Note: the PDK is modified. The flow below ran on IHP SG13G2 with a modified .lib file, in which the cells' delays, pin capacitances and power were randomly rescaled. The results are therefore not those of the original IHP SG13G2. The other PDK files (.lef, .gds, wire RC) are unchanged.

## src/rtl/pmod_ad1_pkg.sv

```systemverilog
// Shared types and constants for the Pmod AD1 array capture block.
package pmod_ad1_pkg;

  localparam int unsigned FRAME_BITS = 16;
  localparam int unsigned ADC_BITS   = 12;
  localparam int unsigned LEVEL_W    = 8;
  localparam int unsigned LEAD_ZEROS = 4;

  typedef enum logic [2:0] {
    IDLE,
    CS_SETUP,
    SHIFT,
    PUBLISH,
    QUIET
  } state_t;

endpackage

```

## src/rtl/pmod_ad1_array_capture_if.sv

```systemverilog
// Pin/bus bundle for pmod_ad1_array_capture: AD1 serial pins plus published sample data.
interface pmod_ad1_array_capture_if
  import pmod_ad1_pkg::*;
#(
  parameter int unsigned N_CH = 5
);
  logic                      en;
  logic [N_CH-1:0]           dDATA;
  logic [N_CH-1:0]           calibrate;
  logic                      CS;
  logic                      SCLK;
  logic [N_CH*ADC_BITS-1:0]  sample;
  logic                      sample_valid;
  logic [N_CH*LEVEL_W-1:0]   level;
  logic [N_CH-1:0]           hit;
  logic                      busy;

  modport master (
    input  en, dDATA, calibrate,
    output CS, SCLK, sample, sample_valid, level, hit, busy
  );

  modport slave (
    output en, dDATA, calibrate,
    input  CS, SCLK, sample, sample_valid, level, hit, busy
  );
endinterface

```

## src/rtl/ad1_channel_detector.sv

```systemverilog
// Per-channel baseline, level, hit and holdoff tracking, updated once per published frame.
// Optional PMOD_AD1_PEAK_HOLD_EN turns level into a decaying peak-hold.
module ad1_channel_detector
  import pmod_ad1_pkg::*;
#(
  parameter int unsigned HIT_THRESH     = 32,
  parameter int unsigned HOLDOFF_FRAMES = 64
) (
  input  logic                clk,
  input  logic                rst_n,
  input  logic                i_publish,
  input  logic                i_calibrate,
  input  logic [ADC_BITS-1:0] i_sample,
  output logic [LEVEL_W-1:0]  o_level,
  output logic                o_hit
);
  localparam int unsigned        HO_W    = $clog2(HOLDOFF_FRAMES + 1);
  localparam logic [HO_W-1:0]    HO_INIT = HO_W'(HOLDOFF_FRAMES);
  localparam logic [LEVEL_W-1:0] THRESH  = LEVEL_W'(HIT_THRESH);

  logic [ADC_BITS-1:0]     r_baseline;
  logic [HO_W-1:0]         r_holdoff;
  logic [LEVEL_W-1:0]      r_level;
  logic                    r_hit;
  logic signed [ADC_BITS:0] w_diff;
  logic [ADC_BITS-1:0]     w_mag;
  logic [LEVEL_W-1:0]      w_level_new;
  logic [LEVEL_W-1:0]      w_level_out;
  logic                    w_fire;

  always_comb begin
    w_diff      = $signed({1'b0, i_sample}) - $signed({1'b0, r_baseline});
    w_mag       = w_diff[ADC_BITS] ? ADC_BITS'(-w_diff) : ADC_BITS'(w_diff);
    w_level_new = w_mag[ADC_BITS-1 -: LEVEL_W];
    w_fire      = (w_level_new >= THRESH) && (r_holdoff == '0);
`ifdef PMOD_AD1_PEAK_HOLD_EN
    // Decay the held peak by one per frame, but never below the fresh value.
    w_level_out = (r_level == '0) ? '0 : r_level - LEVEL_W'(1);
    if (w_level_new > w_level_out) w_level_out = w_level_new;
`else
    w_level_out = w_level_new;
`endif
  end

  always_ff @(posedge clk or negedge rst_n) begin
    if (!rst_n) begin
      r_baseline <= '0;
      r_holdoff  <= '0;
      r_level    <= '0;
      r_hit      <= 1'b0;
    end else begin
      r_hit <= 1'b0;
      if (i_publish) begin
        if (i_calibrate) begin
          r_baseline <= i_sample;
          r_level    <= '0;
          r_holdoff  <= '0;
        end else begin
          r_level <= w_level_out;
          if (w_fire) begin
            r_hit     <= 1'b1;
            r_holdoff <= HO_INIT;
          end else if (r_holdoff != '0) begin
            r_holdoff <= r_holdoff - HO_W'(1);
          end
        end
      end
    end
  end

  assign o_level = r_level;
  assign o_hit   = r_hit;
endmodule

```

## src/rtl/pmod_ad1_array_capture.sv

```systemverilog
// Shared CS/SCLK master for N_CH Pmod AD1 lines: frame FSM, synchronisers, shift registers.
// Build option PMOD_AD1_PEAK_HOLD_EN selects peak-hold levels in the channel detectors.
module pmod_ad1_array_capture
  import pmod_ad1_pkg::*;
#(
  parameter int unsigned N_CH           = 5,
  parameter int unsigned SCLK_DIV       = 4000,
  parameter int unsigned QUIET_CYC      = 8000,
  parameter int unsigned HIT_THRESH     = 32,
  parameter int unsigned HOLDOFF_FRAMES = 64
) (
  input  logic                     CLK,
  input  logic                     rst_n,
  pmod_ad1_array_capture_if.master bus
);
  localparam int unsigned CNT_MAX = (SCLK_DIV > QUIET_CYC) ? SCLK_DIV : QUIET_CYC;
  localparam int unsigned CNT_W   = $clog2(CNT_MAX);
  localparam int unsigned BIT_W   = $clog2(FRAME_BITS);
  localparam int unsigned SH_W    = FRAME_BITS - LEAD_ZEROS;

  if (SCLK_DIV < 4)                    begin : g_bad_div   $error("SCLK_DIV must be >= 4");      end
  if (QUIET_CYC < 2)                   begin : g_bad_quiet $error("QUIET_CYC must be >= 2");     end
  if ((N_CH < 1) || (N_CH > 16))       begin : g_bad_nch   $error("N_CH must be 1..16");         end
  if (HOLDOFF_FRAMES < 1)              begin : g_bad_ho    $error("HOLDOFF_FRAMES must be >= 1"); end

  logic [1:0]               r_rst_sync;
  logic                     w_rst_n;
  logic [N_CH-1:0]          r_sync1, r_sync2;
  logic [SH_W-1:0]          r_shreg [N_CH];
  state_t                   r_state;
  logic [CNT_W-1:0]         r_cnt;
  logic [BIT_W-1:0]         r_bit;
  logic                     r_phase_hi;
  logic                     r_cs, r_sclk, r_busy, r_valid;
  logic [N_CH*ADC_BITS-1:0] r_sample;
  logic [N_CH*LEVEL_W-1:0]  w_level_all;
  logic [N_CH-1:0]          w_hit_all;
  logic                     w_div_end, w_shift, w_publish;

  // Asynchronous assert, synchronous release.
  always_ff @(posedge CLK or negedge rst_n) begin
    if (!rst_n) r_rst_sync <= '0;
    else        r_rst_sync <= {r_rst_sync[0], 1'b1};
  end
  assign w_rst_n = r_rst_sync[1];

  assign w_div_end = (r_cnt == CNT_W'(SCLK_DIV - 1));
  assign w_shift   = (r_state == SHIFT) && r_phase_hi && w_div_end;
  assign w_publish = (r_state == PUBLISH);

  always_ff @(posedge CLK or negedge w_rst_n) begin
    if (!w_rst_n) begin
      r_sync1 <= '0;
      r_sync2 <= '0;
    end else begin
      r_sync1 <= bus.dDATA;
      r_sync2 <= r_sync1;
    end
  end

  // Only the low 12 bits are kept; the leading zeros shift straight out.
  always_ff @(posedge CLK or negedge w_rst_n) begin
    if (!w_rst_n) begin
      for (int i = 0; i < int'(N_CH); i++) r_shreg[i] <= '0;
    end else if (w_shift) begin
      for (int i = 0; i < int'(N_CH); i++) r_shreg[i] <= {r_shreg[i][SH_W-2:0], r_sync2[i]};
    end
  end

  always_ff @(posedge CLK or negedge w_rst_n) begin
    if (!w_rst_n) begin
      r_sample <= '0;
    end else if (w_publish) begin
      for (int i = 0; i < int'(N_CH); i++) r_sample[i*ADC_BITS +: ADC_BITS] <= r_shreg[i];
    end
  end

  // Frame sequencer; SCLK toggles every SCLK_DIV cycles while shifting.
  always_ff @(posedge CLK or negedge w_rst_n) begin
    if (!w_rst_n) begin
      r_state    <= IDLE;
      r_cnt      <= '0;
      r_bit      <= '0;
      r_phase_hi <= 1'b1;
      r_cs       <= 1'b1;
      r_sclk     <= 1'b1;
      r_busy     <= 1'b0;
      r_valid    <= 1'b0;
    end else begin
      r_valid <= w_publish;
      case (r_state)
        IDLE: begin
          r_cnt <= '0;
          if (bus.en) begin
            r_cs    <= 1'b0;
            r_busy  <= 1'b1;
            r_state <= CS_SETUP;
          end
        end
        CS_SETUP: begin
          if (w_div_end) begin
            r_cnt      <= '0;
            r_bit      <= '0;
            r_sclk     <= 1'b0;
            r_phase_hi <= 1'b0;
            r_state    <= SHIFT;
          end else begin
            r_cnt <= r_cnt + CNT_W'(1);
          end
        end
        SHIFT: begin
          if (w_div_end) begin
            r_cnt <= '0;
            if (!r_phase_hi) begin
              r_sclk     <= 1'b1;
              r_phase_hi <= 1'b1;
            end else if (r_bit == BIT_W'(FRAME_BITS - 1)) begin
              r_cs    <= 1'b1;
              r_state <= PUBLISH;
            end else begin
              r_sclk     <= 1'b0;
              r_phase_hi <= 1'b0;
              r_bit      <= r_bit + BIT_W'(1);
            end
          end else begin
            r_cnt <= r_cnt + CNT_W'(1);
          end
        end
        PUBLISH: begin
          r_cnt   <= '0;
          r_state <= QUIET;
        end
        QUIET: begin
          if (r_cnt == CNT_W'(QUIET_CYC - 1)) begin
            r_cnt   <= '0;
            r_busy  <= 1'b0;
            r_state <= IDLE;
          end else begin
            r_cnt <= r_cnt + CNT_W'(1);
          end
        end
        default: r_state <= IDLE;
      endcase
    end
  end

  for (genvar g = 0; g < int'(N_CH); g++) begin : g_ch
    ad1_channel_detector #(
      .HIT_THRESH     (HIT_THRESH),
      .HOLDOFF_FRAMES (HOLDOFF_FRAMES)
    ) u_det (
      .clk         (CLK),
      .rst_n       (w_rst_n),
      .i_publish   (w_publish),
      .i_calibrate (bus.calibrate[g]),
      .i_sample    (r_shreg[g]),
      .o_level     (w_level_all[g*LEVEL_W +: LEVEL_W]),
      .o_hit       (w_hit_all[g])
    );
  end

  assign bus.CS           = r_cs;
  assign bus.SCLK         = r_sclk;
  assign bus.sample       = r_sample;
  assign bus.sample_valid = r_valid;
  assign bus.level        = w_level_all;
  assign bus.hit          = w_hit_all;
  assign bus.busy         = r_busy;
endmodule

```

## src/flat_wrapper.sv

```systemverilog
// flat-port wrapper written by rule: the top's interface ports become plain ports
module pmod_ad1_array_capture_flat import pmod_ad1_pkg::*;
#(
  parameter int unsigned N_CH           = 5,
  parameter int unsigned SCLK_DIV       = 4000,
  parameter int unsigned QUIET_CYC      = 8000,
  parameter int unsigned HIT_THRESH     = 32,
  parameter int unsigned HOLDOFF_FRAMES = 64
)
  (CLK, rst_n, bus_en, bus_dDATA, bus_calibrate, bus_CS, bus_SCLK, bus_sample, bus_sample_valid, bus_level, bus_hit, bus_busy);
  pmod_ad1_array_capture_if #(.N_CH(N_CH)) bus_i ();
  input  logic CLK;
  input  logic rst_n;
  input wire logic [$bits(bus_i.en)-1:0] bus_en;
  input wire logic [$bits(bus_i.dDATA)-1:0] bus_dDATA;
  input wire logic [$bits(bus_i.calibrate)-1:0] bus_calibrate;
  output wire logic [$bits(bus_i.CS)-1:0] bus_CS;
  output wire logic [$bits(bus_i.SCLK)-1:0] bus_SCLK;
  output wire logic [$bits(bus_i.sample)-1:0] bus_sample;
  output wire logic [$bits(bus_i.sample_valid)-1:0] bus_sample_valid;
  output wire logic [$bits(bus_i.level)-1:0] bus_level;
  output wire logic [$bits(bus_i.hit)-1:0] bus_hit;
  output wire logic [$bits(bus_i.busy)-1:0] bus_busy;
  assign bus_i.en = bus_en;
  assign bus_i.dDATA = bus_dDATA;
  assign bus_i.calibrate = bus_calibrate;
  assign bus_CS = bus_i.CS;
  assign bus_SCLK = bus_i.SCLK;
  assign bus_sample = bus_i.sample;
  assign bus_sample_valid = bus_i.sample_valid;
  assign bus_level = bus_i.level;
  assign bus_hit = bus_i.hit;
  assign bus_busy = bus_i.busy;
  pmod_ad1_array_capture #(.N_CH(N_CH), .SCLK_DIV(SCLK_DIV), .QUIET_CYC(QUIET_CYC), .HIT_THRESH(HIT_THRESH), .HOLDOFF_FRAMES(HOLDOFF_FRAMES)) u_core (.CLK(CLK), .rst_n(rst_n), .bus(bus_i));
endmodule
```

## config.mk

```make
export PLATFORM = ihp-sg13g2
export DESIGN_NAME = pmod_ad1_array_capture_flat
export DESIGN_NICKNAME = d
export VERILOG_FILES = /design/src/rtl/pmod_ad1_pkg.sv /design/src/rtl/pmod_ad1_array_capture_if.sv /design/src/rtl/ad1_channel_detector.sv /design/src/rtl/pmod_ad1_array_capture.sv /design/src/flat_wrapper.sv
export SDC_FILE = /design/constraint.sdc
export NUM_CORES = 1
export LEC_CHECK = 0
export ABC_CLOCK_PERIOD_IN_PS = 8800
export BUFFER_PORTS_ARGS = -buffer_cell sg13g2_buf_2
export CORE_UTILIZATION = 55
export DETAILED_ROUTE_END_ITERATION = 8
export GPL_ROUTABILITY_DRIVEN = 0
export LIB_FILES = /design/modified/sg13g2_stdcell_typ_1p20V_25C.lib
export PLACE_DENSITY_LB_ADDON = 0.25
export SKIP_LAST_GASP = 1
export SLEW_MARGIN = 20
export SYNTH_ARGS = -nofsm -noshare
export SYNTH_HDL_FRONTEND = slang
export SYNTH_SLANG_ARGS = --single-unit
```

## constraint.sdc

```tcl
create_clock -name CLK -period 8.8 [get_ports CLK]
set_input_delay 1.32 -clock CLK [delete_from_list [all_inputs] [get_ports CLK]]
set_output_delay 1.32 -clock CLK [all_outputs]
set_load 0.01 [all_outputs]
```

## ihp-sg13g2_excerpts/config.mk

```make
# Excerpt of ihp-sg13g2/config.mk
# A value set with ?= is a default, which the design's own settings replace.
export DONT_USE_CELLS += \
sg13g2_lgcp_1 \
sg13g2_sighold \
sg13g2_slgcp_1 \
sg13g2_dfrbp_2
export IO_PLACER_V ?= Metal2
export IO_PLACER_H ?= Metal3
export MIN_ROUTING_LAYER    ?= Metal2
export MAX_ROUTING_LAYER    ?= Metal5
```

## ihp-sg13g2_excerpts/tech.lef

```lef
# Excerpt of ihp-sg13g2/lef/sg13g2_tech.lef
LAYER Metal2
  TYPE ROUTING ;
  DIRECTION VERTICAL ;
  PITCH 0.48 ;
  WIDTH 0.20 ;
END Metal2
LAYER Metal3
  TYPE ROUTING ;
  DIRECTION HORIZONTAL ;
  PITCH 0.42 ;
  WIDTH 0.20 ;
END Metal3
LAYER Metal4
  TYPE ROUTING ;
  DIRECTION VERTICAL ;
  PITCH 0.48 ;
  WIDTH 0.20 ;
END Metal4
LAYER Metal5
  TYPE ROUTING ;
  DIRECTION HORIZONTAL ;
  PITCH 0.42 ;
  WIDTH 0.20 ;
END Metal5
# Excerpt of ihp-sg13g2/lef/sg13g2_stdcell.lef
SITE CoreSite
  CLASS CORE ;
  SIZE 0.48 BY 3.78 ;
END CoreSite
```

## ihp-sg13g2_excerpts/setRC.tcl

```tcl
# Excerpt of ihp-sg13g2/setRC.tcl
# Resistance in kohm and capacitance in pF, per um of wire. Final timing uses extracted values instead.
set_layer_rc -layer Metal2 -resistance 2.53519E-03 -capacitance 1.69121E-04
set_layer_rc -layer Metal3 -resistance 1.54329E-03 -capacitance 1.82832E-04
set_layer_rc -layer Metal4 -resistance 6.31424E-04 -capacitance 1.66454E-04
set_layer_rc -layer Metal5 -resistance 6.84051E-04 -capacitance 8.57431E-05
set_wire_rc -signal -resistance 2.07259E-03 -capacitance 1.73072E-04
set_wire_rc -clock -resistance 2.48603E-03 -capacitance 1.44812E-04
```

## ihp-sg13g2_excerpts/modified/cells.lib

```liberty
/* Modified .lib (not the original IHP SG13G2 values) */
/* Excerpt of the modified library that the flow read. Cells: for some kinds of gate, the type with
   the most total area after synthesis. Some cells of the worst setup path after layout are
   included. Delay tables are given for some arcs of that path, cut to the rows and columns near its
   slews and loads. Where several tables fit an arc's edges, the slowest sets its delay; tables that
   set no delay on this path are left out. The other tables are samples, cut to their first index
   points. Everything else is left out. */
/* /design/modified/sg13g2_stdcell_typ_1p20V_25C.lib (modified) */
library (sg13g2_stdcell_typ_1p20V_25C) {
  delay_model : table_lookup;
  capacitive_load_unit (1,pf);
  leakage_power_unit : "1pW";
  time_unit : "1ns";
  voltage_unit : "1V";
  nom_voltage : 1.2;
  power_lut_template (POWER_7x7ds1) {
    variable_1 : input_transition_time;
    variable_2 : total_output_net_capacitance;
  }
  lu_table_template (TIMING_DELAY_7x7ds1) {
    variable_1 : input_net_transition;
    variable_2 : total_output_net_capacitance;
  }
  power_lut_template (passive_POWER_7x1ds1) {
    variable_1 : input_transition_time;
  }
  cell (sg13g2_a21o_1) {
    area : 12.7008;
    pin (X) {
      direction : "output";
      function : "((A1*A2)+B1)";
      max_capacitance : 0.3;
      timing () {
        related_pin : "B1";
        timing_sense : positive_unate;
        timing_type : combinational;
        when : "(A1 * !A2)";
        cell_rise (TIMING_DELAY_7x7ds1) {
          index_1 ("0.0186, 0.0966");
          index_2 ("0.001, 0.0234");
          values ( \
            "0.0571254, 0.128717", \
            "0.0939045, 0.167181" \
          );
        }
      }
    }
    pin (A1) {
      direction : "input";
      capacitance : 0.00255453;
    }
    pin (A2) {
      direction : "input";
      capacitance : 0.0026389;
    }
    pin (B1) {
      direction : "input";
      capacitance : 0.00247373;
    }
  }
  cell (sg13g2_a21oi_1) {
    area : 9.072;
    cell_leakage_power : 246.126;
    pin (Y) {
      direction : "output";
      function : "!((A1*A2)+B1)";
      max_capacitance : 0.3;
    }
    pin (A1) {
      direction : "input";
      capacitance : 0.00283308;
    }
    pin (A2) {
      direction : "input";
      capacitance : 0.00286652;
    }
    pin (B1) {
      direction : "input";
      capacitance : 0.00270559;
    }
  }
  cell (sg13g2_and2_1) {
    area : 9.072;
    cell_leakage_power : 236.689;
    pin (X) {
      direction : "output";
      function : "(A*B)";
      max_capacitance : 0.3;
    }
    pin (A) {
      direction : "input";
      capacitance : 0.00195777;
    }
    pin (B) {
      direction : "input";
      capacitance : 0.00195281;
    }
  }
  cell (sg13g2_and3_2) {
    area : 12.7008;
    pin (X) {
      direction : "output";
      function : "(A*B*C)";
      max_capacitance : 0.6;
      timing () {
        related_pin : "B";
        timing_sense : positive_unate;
        timing_type : combinational;
        cell_rise (TIMING_DELAY_7x7ds1) {
          index_1 ("0.0966, 0.174");
          index_2 ("0.001, 0.0468");
          values ( \
            "0.241127, 0.381402", \
            "0.281782, 0.424368" \
          );
        }
      }
    }
    pin (A) {
      direction : "input";
      capacitance : 0.00196693;
    }
    pin (B) {
      direction : "input";
      capacitance : 0.00194345;
    }
    pin (C) {
      direction : "input";
      capacitance : 0.00194644;
    }
  }
  cell (sg13g2_buf_1) {
    area : 7.2576;
    cell_leakage_power : 182.023;
    pin (X) {
      direction : "output";
      function : "A";
      max_capacitance : 0.3;
      timing () {
        related_pin : "A";
        timing_sense : positive_unate;
        timing_type : combinational;
        cell_rise (TIMING_DELAY_7x7ds1) {
          index_1 ("0.0186, 0.0966");
          index_2 ("0.001, 0.0234");
          values ( \
            "0.0665992, 0.154522", \
            "0.111186, 0.199966" \
          );
        }
      }
    }
    pin (A) {
      direction : "input";
      capacitance : 0.0026708;
    }
  }
  cell (sg13g2_dfrbpq_1) {
    area : 48.9888;
    cell_leakage_power : 684.091;
    pin (Q) {
      direction : "output";
      function : "IQ";
      max_capacitance : 0.3;
      timing () {
        related_pin : "CLK";
        timing_sense : non_unate;
        timing_type : rising_edge;
        cell_rise (TIMING_DELAY_7x7ds1) {
          index_1 ("0.0186, 0.0966");
          index_2 ("0.001, 0.0234, 0.039");
          values ( \
            "0.178196, 0.252574, 0.301954", \
            "0.221027, 0.29606, 0.345573" \
          );
        }
      }
    }
    pin (CLK) {
      direction : "input";
      capacitance : 0.00265889;
      internal_power () {
        rise_power (passive_POWER_7x1ds1) {
          index_1 ("0.0186, 0.0966");
          values ( \
            "0.0128143, 0.0123662" \
          );
        }
      }
    }
    pin (D) {
      direction : "input";
      capacitance : 0.00136284;
    }
    pin (RESET_B) {
      direction : "input";
      capacitance : 0.00488319;
    }
    ff (IQ,IQN) {
      clear : "RESET_B'";
      clocked_on : "CLK";
      next_state : "D";
    }
  }
  cell (sg13g2_inv_1) {
    area : 5.4432;
    cell_leakage_power : 126.636;
    pin (Y) {
      direction : "output";
      function : "!(A)";
      max_capacitance : 0.3;
      timing () {
        related_pin : "A";
        timing_sense : negative_unate;
        timing_type : combinational;
        cell_rise (TIMING_DELAY_7x7ds1) {
          index_1 ("0.0186, 0.0966, 0.174");
          index_2 ("0.001, 0.0234, 0.039");
          values ( \
            "0.0189195, 0.0781051, 0.117886", \
            "0.0366467, 0.117189, 0.158555", \
            "0.0455026, 0.148148, 0.194338" \
          );
        }
      }
    }
    pin (A) {
      direction : "input";
      capacitance : 0.00249468;
    }
  }
  cell (sg13g2_mux2_1) {
    area : 18.144;
    cell_leakage_power : 440.947;
    pin (X) {
      direction : "output";
      function : "(!S*A0)+(S*A1)";
      max_capacitance : 0.3;
      timing () {
        related_pin : "A0";
        timing_sense : positive_unate;
        timing_type : combinational;
        cell_rise (TIMING_DELAY_7x7ds1) {
          index_1 ("0.0186, 0.0966");
          index_2 ("0.001, 0.0234");
          values ( \
            "0.0676534, 0.128128", \
            "0.0980647, 0.158824" \
          );
        }
      }
      internal_power () {
        related_pin : "S";
        rise_power (POWER_7x7ds1) {
          index_1 ("0.0186, 0.0966");
          index_2 ("0.001, 0.0234, 0.039");
          values ( \
            "0.0058999, 0.00614729, 0.00616517", \
            "0.00584053, 0.00607537, 0.00611333" \
          );
        }
      }
    }
    pin (A0) {
      direction : "input";
      capacitance : 0.00275274;
    }
    pin (A1) {
      direction : "input";
      capacitance : 0.00285576;
    }
    pin (S) {
      direction : "input";
      capacitance : 0.00499981;
    }
  }
  cell (sg13g2_nand2_1) {
    area : 7.2576;
    cell_leakage_power : 121.056;
    pin (Y) {
      direction : "output";
      function : "!(A*B)";
      max_capacitance : 0.3;
      timing () {
        related_pin : "A";
        timing_sense : negative_unate;
        timing_type : combinational;
        cell_rise (TIMING_DELAY_7x7ds1) {
          index_1 ("0.0186, 0.0966, 0.174");
          index_2 ("0.001, 0.0234");
          values ( \
            "0.0308965, 0.11813", \
            "0.0594396, 0.176138", \
            "0.0736838, 0.222099" \
          );
        }
      }
    }
    pin (A) {
      direction : "input";
      capacitance : 0.00239532;
    }
    pin (B) {
      direction : "input";
      capacitance : 0.00247184;
    }
  }
  cell (sg13g2_nor2_1) {
    area : 7.2576;
    cell_leakage_power : 138.482;
    pin (Y) {
      direction : "output";
      function : "!(A+B)";
      max_capacitance : 0.3;
      timing () {
        related_pin : "B";
        timing_sense : negative_unate;
        timing_type : combinational;
        cell_fall (TIMING_DELAY_7x7ds1) {
          index_1 ("0.0966, 0.174");
          index_2 ("0.001, 0.0234");
          values ( \
            "0.0656587, 0.182067", \
            "0.0829063, 0.234319" \
          );
        }
      }
    }
    pin (A) {
      direction : "input";
      capacitance : 0.00264539;
    }
    pin (B) {
      direction : "input";
      capacitance : 0.00253958;
    }
  }
  cell (sg13g2_o21ai_1) {
    area : 9.072;
    cell_leakage_power : 291.272;
    pin (Y) {
      direction : "output";
      function : "!((A1+A2)*B1)";
      max_capacitance : 0.3;
      timing () {
        related_pin : "A1";
        timing_sense : negative_unate;
        timing_type : combinational;
        cell_rise (TIMING_DELAY_7x7ds1) {
          index_1 ("0.0966, 0.174");
          index_2 ("0.0234, 0.039, 0.0648");
          values ( \
            "0.304678, 0.43277, 0.643738", \
            "0.33768, 0.466241, 0.677459" \
          );
        }
      }
      internal_power () {
        related_pin : "B1";
        rise_power (POWER_7x7ds1) {
          index_1 ("0.0186, 0.0966");
          index_2 ("0.001, 0.0234");
          values ( \
            "0.00127734, 0.0016647", \
            "0.00116167, 0.00148667" \
          );
        }
      }
    }
    pin (A1) {
      direction : "input";
      capacitance : 0.00350641;
    }
    pin (A2) {
      direction : "input";
      capacitance : 0.00347422;
    }
    pin (B1) {
      direction : "input";
      capacitance : 0.00333802;
    }
  }
  cell (sg13g2_or2_1) {
    area : 9.072;
    pin (X) {
      direction : "output";
      function : "(A+B)";
      max_capacitance : 0.3;
      timing () {
        related_pin : "A";
        timing_sense : positive_unate;
        timing_type : combinational;
        cell_rise (TIMING_DELAY_7x7ds1) {
          index_1 ("0.174, 0.3294, 0.6408");
          index_2 ("0.001, 0.0234");
          values ( \
            "0.168021, 0.264356", \
            "0.217629, 0.316675", \
            "0.284194, 0.394139" \
          );
        }
      }
    }
    pin (A) {
      direction : "input";
      capacitance : 0.00224656;
    }
    pin (B) {
      direction : "input";
      capacitance : 0.00209038;
    }
  }
  cell (sg13g2_or4_1) {
    area : 14.5152;
    cell_leakage_power : 310.272;
    pin (X) {
      direction : "output";
      function : "(A+B+C+D)";
      max_capacitance : 0.3;
    }
    pin (A) {
      direction : "input";
      capacitance : 0.00235494;
    }
    pin (B) {
      direction : "input";
      capacitance : 0.00227241;
    }
    pin (C) {
      direction : "input";
      capacitance : 0.00224259;
    }
    pin (D) {
      direction : "input";
      capacitance : 0.00216788;
    }
  }
  cell (sg13g2_tiehi) {
    area : 7.2576;
    cell_leakage_power : 99.293;
    pin (L_HI) {
      direction : "output";
      function : "1";
    }
  }
  cell (sg13g2_xnor2_1) {
    area : 14.5152;
    cell_leakage_power : 321.366;
    pin (Y) {
      direction : "output";
      function : "!(A^B)";
      max_capacitance : 0.3;
    }
    pin (A) {
      direction : "input";
      capacitance : 0.00562179;
    }
    pin (B) {
      direction : "input";
      capacitance : 0.00508831;
    }
  }
  cell (sg13g2_xor2_1) {
    area : 14.5152;
    pin (X) {
      direction : "output";
      function : "(A^B)";
      max_capacitance : 0.3;
      timing () {
        related_pin : "B";
        timing_sense : positive_unate;
        timing_type : combinational;
        when : "!A";
        cell_rise (TIMING_DELAY_7x7ds1) {
          index_1 ("0.174, 0.3294, 0.6408");
          index_2 ("0.001, 0.0234");
          values ( \
            "0.164434, 0.333083", \
            "0.204986, 0.37405", \
            "0.26204, 0.434446" \
          );
        }
      }
    }
    pin (A) {
      direction : "input";
      capacitance : 0.00574527;
    }
    pin (B) {
      direction : "input";
      capacitance : 0.00513561;
    }
  }
}
```

(results with the modified .lib)
# Cells and area after synthesis, for the excerpt's cell types
# synth_cells_by_type
cell_type	count	total_area_um2
dfrbpq_1	297	14549.7
mux2_1	134	2431.3
o21ai_1	222	2014.0
nand2_1	197	1429.7
buf_1	142	1030.6
xnor2_1	66	958.0
nor2_1	131	950.7
a21oi_1	64	580.6
a21o_1	35	444.5
inv_1	79	430.0
and2_1	38	344.7
xor2_1	22	319.3
or4_1	9	130.6
or2_1	14	127.0
and3_2	1	12.7
tiehi	1	7.3
other types (26)	460	4897.4
total	1912	30658.2

# Cell delays on the worst setup path of the routed design
# With extracted wires. A load is pins plus wire; the timer also models wire resistance, so a delay can differ from the table's value at that load.
# layout_launch
path_type	flip-flop to flip-flop
launch_clk_at_ns	0.4604
# layout_arcs
cell_type	pins	edges	wire_delay_in_ns	input_slew_ns	fanout	load_cap_pF	cell_delay_ns	out_arrival_ns
dfrbpq_1	CLK to Q	rise to rise	0.0000	0.0350	7	0.0237	0.2626	0.7230
nor2b_1	B_N to Y	rise to rise	0.0004	0.1167	2	0.0111	0.2588	0.9821
nor3_2	C to Y	rise to fall	0.0002	0.1691	3	0.0116	0.1168	1.0990
nor4_2	C to Y	fall to rise	0.0001	0.0889	6	0.0316	0.4532	1.5523
nor4_2	B to Y	rise to fall	0.0007	0.4805	3	0.0116	0.2354	1.7883
o21ai_1	A1 to Y	fall to rise	0.0002	0.1676	6	0.0294	0.3841	2.1726
xor2_1	B to X	rise to rise	0.0004	0.3753	2	0.0073	0.2610	2.4339
nor2_1	B to Y	rise to fall	0.0001	0.1448	2	0.0098	0.1305	2.5645
a221oi_1	C1 to Y	fall to rise	0.0001	0.0907	8	0.0353	0.3718	2.9363
or2_1	A to X	rise to rise	0.0006	0.5273	1	0.0061	0.2840	3.2209
a22oi_1	A1 to Y	rise to fall	0.0000	0.0699	1	0.0055	0.0924	3.3134
o21ai_1	A2 to Y	fall to rise	0.0000	0.0692	2	0.0088	0.1590	3.4724
and3_2	B to X	rise to rise	0.0001	0.1472	2	0.0071	0.2866	3.7592
a21o_1	B1 to X	rise to rise	0.0000	0.0733	1	0.0036	0.0915	3.8508
# layout_capture
arrival_time_ns	3.8508
required_ns	9.1272
path_slack_ns	5.2764

(results with the modified .lib)
==> results.yml <==
finish:
  finalNonFillerCells: 1999
  most-common-layout-cells: "dfrbpq_1 (297), o21ai_1 (222), nand2_1 (197)"
  layout_commonest_cell: "dfrbpq_1"
  finish.net_count: 2010
  syn2layout_area_growth_pct: 7.34
  share_of_layout_cells_above_drive_strength_1_pct: 10.2
  antenna_cells: 0
drt:
  via_count: 13131
  vias_per_cell: 6.57
  routed_wl_um: 51800
  detailedRoute.firstIterationViolations: 660
  first_pass_iters: 5
  avgRoutedWirePerCell_um: 25.9
  postRouteAntennaNets: 0
  drcViolationCount: 0
worst_setup_path:
  worst-setup-path-type: "flip-flop to flip-flop"
  critPathLaunchType: "flip-flop"
  worst_r2r_endpoint: "u_core.g_ch[3].u_det.r_holdoff[6]$_DFFE_PN0P_"
  crit_path_required_time_ns: 9.13
  crit_path_end_kind: "flip-flop"
  worstReg2RegStart: "u_core.r_shreg[14]$_DFFE_PN0P_"
  critPathMaxFanout: 8
  reg2reg_slack_ns: 5.28
  timing.critical_path.arrival_ns: 3.85
  timing.reg2reg.worst_path_depth: 13
  endpoint: "u_core.g_ch[3].u_det.r_holdoff[6]$_DFFE_PN0P_"
  startpoint: "u_core.r_shreg[14]$_DFFE_PN0P_"
grt:
  global_route_wire_length_before_repair_um: 83300
  grt_use_metal2_pct: 22.8
  via_count_of_the_first_global_routing_pass: 13212
  globalRoutemetal4Util_pct: 0.158
  grt_most_used_layer: "Metal2"
  grt_antenna_before_repair: 0
  maximum_number_of_pins_on_one_net_before_global_route_repair: 9
  grt.total_usage_pct: 9.06
  grt_overflow: 0
  use_metal3_pct: 14.1
floorplan:
  coreArea_mm2: 0.0552
  io_pins: 122
  rows: 62
  initial_core_util_pct: 55.5
  floorplan.die_area_mm2: 0.0735
  die_height_um: 271
  dieWidth_um: 271
  tapCellCount: 0
clock_network:
  total_of_hold_buffers_inserted_after_clock_tree_synthesis: 0
  cts.repair_timing.setup_buffer_count: 0
  cts_sinks: 297
  worstSkewPairLatency_ns: 0.47
  cts_root_buf: "buf_8"
  cts-buffers-inserted: 47
  cts.reportedPaths.clkPinSlew_ns: 0.04
  cts-resized-gates: 0
  clockBufferDepth: 3
  tritoncts: "built"
  cts_h_tree_depth: 3
timing:
  final.setup.tns_ns: 0
  final-hold-violation-count: 0
  worst_slew_pin_slew_ns: 0.662
  setup-violations-final: 0
  fin_worst_skew_ns: 0.0174
  fin_worst_hold_slack_ns: 0.222
  clock.fmax_mhz: 284
  slew-limit-headroom_pct: 73.6
  setup_repair_after_global_routing_missed_its_margin: "false"
  timing.final.max_slew_violations: 0
  final_period_minus_worst_setup_slack_ns: 3.52
  final.period_utilization_pct: 40.0
  fanout_violations: 0
synth:
  synth.net_count: 1925
  yosysUniqueCellTypes: 42
  synthesis.area_per_instance_um2: 16.0
  synth-warning-count: 1
  mappedNetlistArea_mm2: 0.0307
  netlist_instances: 1912
  register_bit_total_from_synthesis: 297
  synth-seq-area-share_pct: 47.5
  ys.flop_type: "dfrbpq_1"
place:
  placed_cells_incl_taps: 1948
  io_buffer_count: 121
  dp.final_hpwl_um: 39400
run:
  max_cap_viols: 0
run_status:
  run_status: "complete, no violations"
power_and_ir_drop:
  vdd_drop_max_v: 0.00155
  power-per-cell-area_mw_per_mm2: 90.8
  leakagePower_nw: 2690
hold_path:
  hold_path.startpoint: "u_core.r_sync1[0]$_DFF_PN0_"
  hp-class: "flip-flop to flip-flop"
==> worst max-delay path, cell delays in order, from the launching register on <==
cell and delay, ns:
dfrbpq_1 0.26, nor2b_1 0.26, nor3_2 0.12, nor4_2 0.45, nor4_2 0.24, o21ai_1 0.38, xor2_1 0.26, nor2_1 0.13
a221oi_1 0.37, or2_1 0.28, a22oi_1 0.09, o21ai_1 0.16, and3_2 0.29, a21o_1 0.09
==> final cells by class <==
| type | count | area (um2) |
|---|---|---|
| multi-input cells | 1319 | 13800 |
| repair buffers | 249 | 2030 |
| fillers | 2871 | 22300 |
| flip-flops and latches | 297 | 14500 |
| inverters | 82 | 455 |
| clock buffers | 50 | 2030 |
| clock inverters | 1 | 18.1 |
| tie cells | 1 | 7.26 |
==> sequential cells by signal (all words and copies together) (netlist names) <==
register and count:
u_core.r_state 3, u_core.r_shreg 60, u_core.bus.busy 1, u_core.r_phase_hi 1, u_core.r_rst_sync 2, u_core.bus.sample_valid 1
u_core.g_ch.u_det.r_baseline 60, u_core.bus.sample 60, u_core.r_sync2 5, u_core.g_ch.u_det.o_hit 5, u_core.g_ch.u_det.r_holdoff 35, u_core.bus.SCLK 1
u_core.r_sync1 5, u_core.r_cnt 13, u_core.bus.CS 1, u_core.g_ch.u_det.o_level 40, u_core.r_bit 4
==> kinds of logic (layout without fill, tap and decap cells) <==
kind of cell	after synthesis	in the layout	synth area share, %
compound gates	387	387	12.6
xor+xnor	88	88	4.17
buf+inv	295	382	7.45
flops	297	297	47.5
mux	134	134	7.93
other cells	1	1	0.0237
simple gates	710	710	20.4
==> per-stage QoR <==
stage	instance area [um2]	utilization [%]	power (mW)	worst slack (ns)
after floorplan	30700	-	2.15	2.83
after global placement	30900	55.9	2.13	5.59
after detailed placement	30900	55.9	2.13	5.37
after CTS	32900	59.6	3.00	5.35
after global routing	32900	59.6	3.05	4.97
final	32900	59.6	2.99	5.28
==> how the worst min path moves through the flow <==
stage	depth (start not counted)	slack, ns	end
after floorplan	0	0.21	u_core.r_rst_sync[1]$_DFF_PN0_
after global placement	0	0.21	u_core.r_sync2[2]$_DFF_PN0_
after detailed placement	0	0.21	u_core.r_sync2[0]$_DFF_PN0_
after CTS	0	0.22	u_core.r_sync2[0]$_DFF_PN0_
after global routing	0	0.23	u_core.r_sync2[4]$_DFF_PN0_
final	0	0.22	u_core.r_sync2[0]$_DFF_PN0_
==> synthesized netlist by cell type, types with 2 or more instances <==
library cell / count / share of area (%)
a21o_1: 35 / 1.4
nand4_1: 17 / 0.60
a21oi_1: 64 / 1.9
o21ai_1: 222 / 6.6
a221oi_1: 23 / 1.1
mux2_1: 134 / 7.9
inv_1: 79 / 1.4
buf_4: 20 / 0.95
nor4_2: 7 / 0.50
nor4_1: 18 / 0.64
buf_1: 142 / 3.4
xnor2_1: 66 / 3.1
nor2_1: 131 / 3.1
nor2b_1: 64 / 1.9
or3_2: 2 / 0.095
or3_1: 8 / 0.33
inv_2: 2 / 0.047
a22oi_1: 40 / 1.4
and2_1: 38 / 1.1
nand2_1: 197 / 4.7
buf_8: 3 / 0.23
dfrbpq_1: 297 / 47
buf_2: 48 / 1.4
nand2b_1: 79 / 2.3
and4_1: 4 / 0.19
nor3_1: 52 / 1.5
or4_1: 9 / 0.43
or2_1: 14 / 0.41
and3_1: 12 / 0.50
nor3_2: 8 / 0.43
nand2b_2: 4 / 0.19
nand3_1: 37 / 1.1
nand3b_1: 4 / 0.17
a21oi_2: 3 / 0.14
xor2_1: 22 / 1.0
==> power breakdown <==
| part | switching [mW] | total [mW] | internal [mW] |
|---|---|---|---|
| Combinational | 0.0232 | 0.0296 | 0.00608 |
| Sequential | 0.00196 | 2.08 | 2.08 |
| Clock | 0.415 | 0.879 | 0.462 |
| Total | 0.441 | 2.99 | 2.54 |
==> metal layers <==
metal / vias to the layer above / wire length [um]
Metal3: 201 / 22400
Metal4: 2 / 1040
Metal5: - / 6
Metal2: 6104 / 28300
Metal1: 6824 / -
Power figures use the tool's default switching activity.
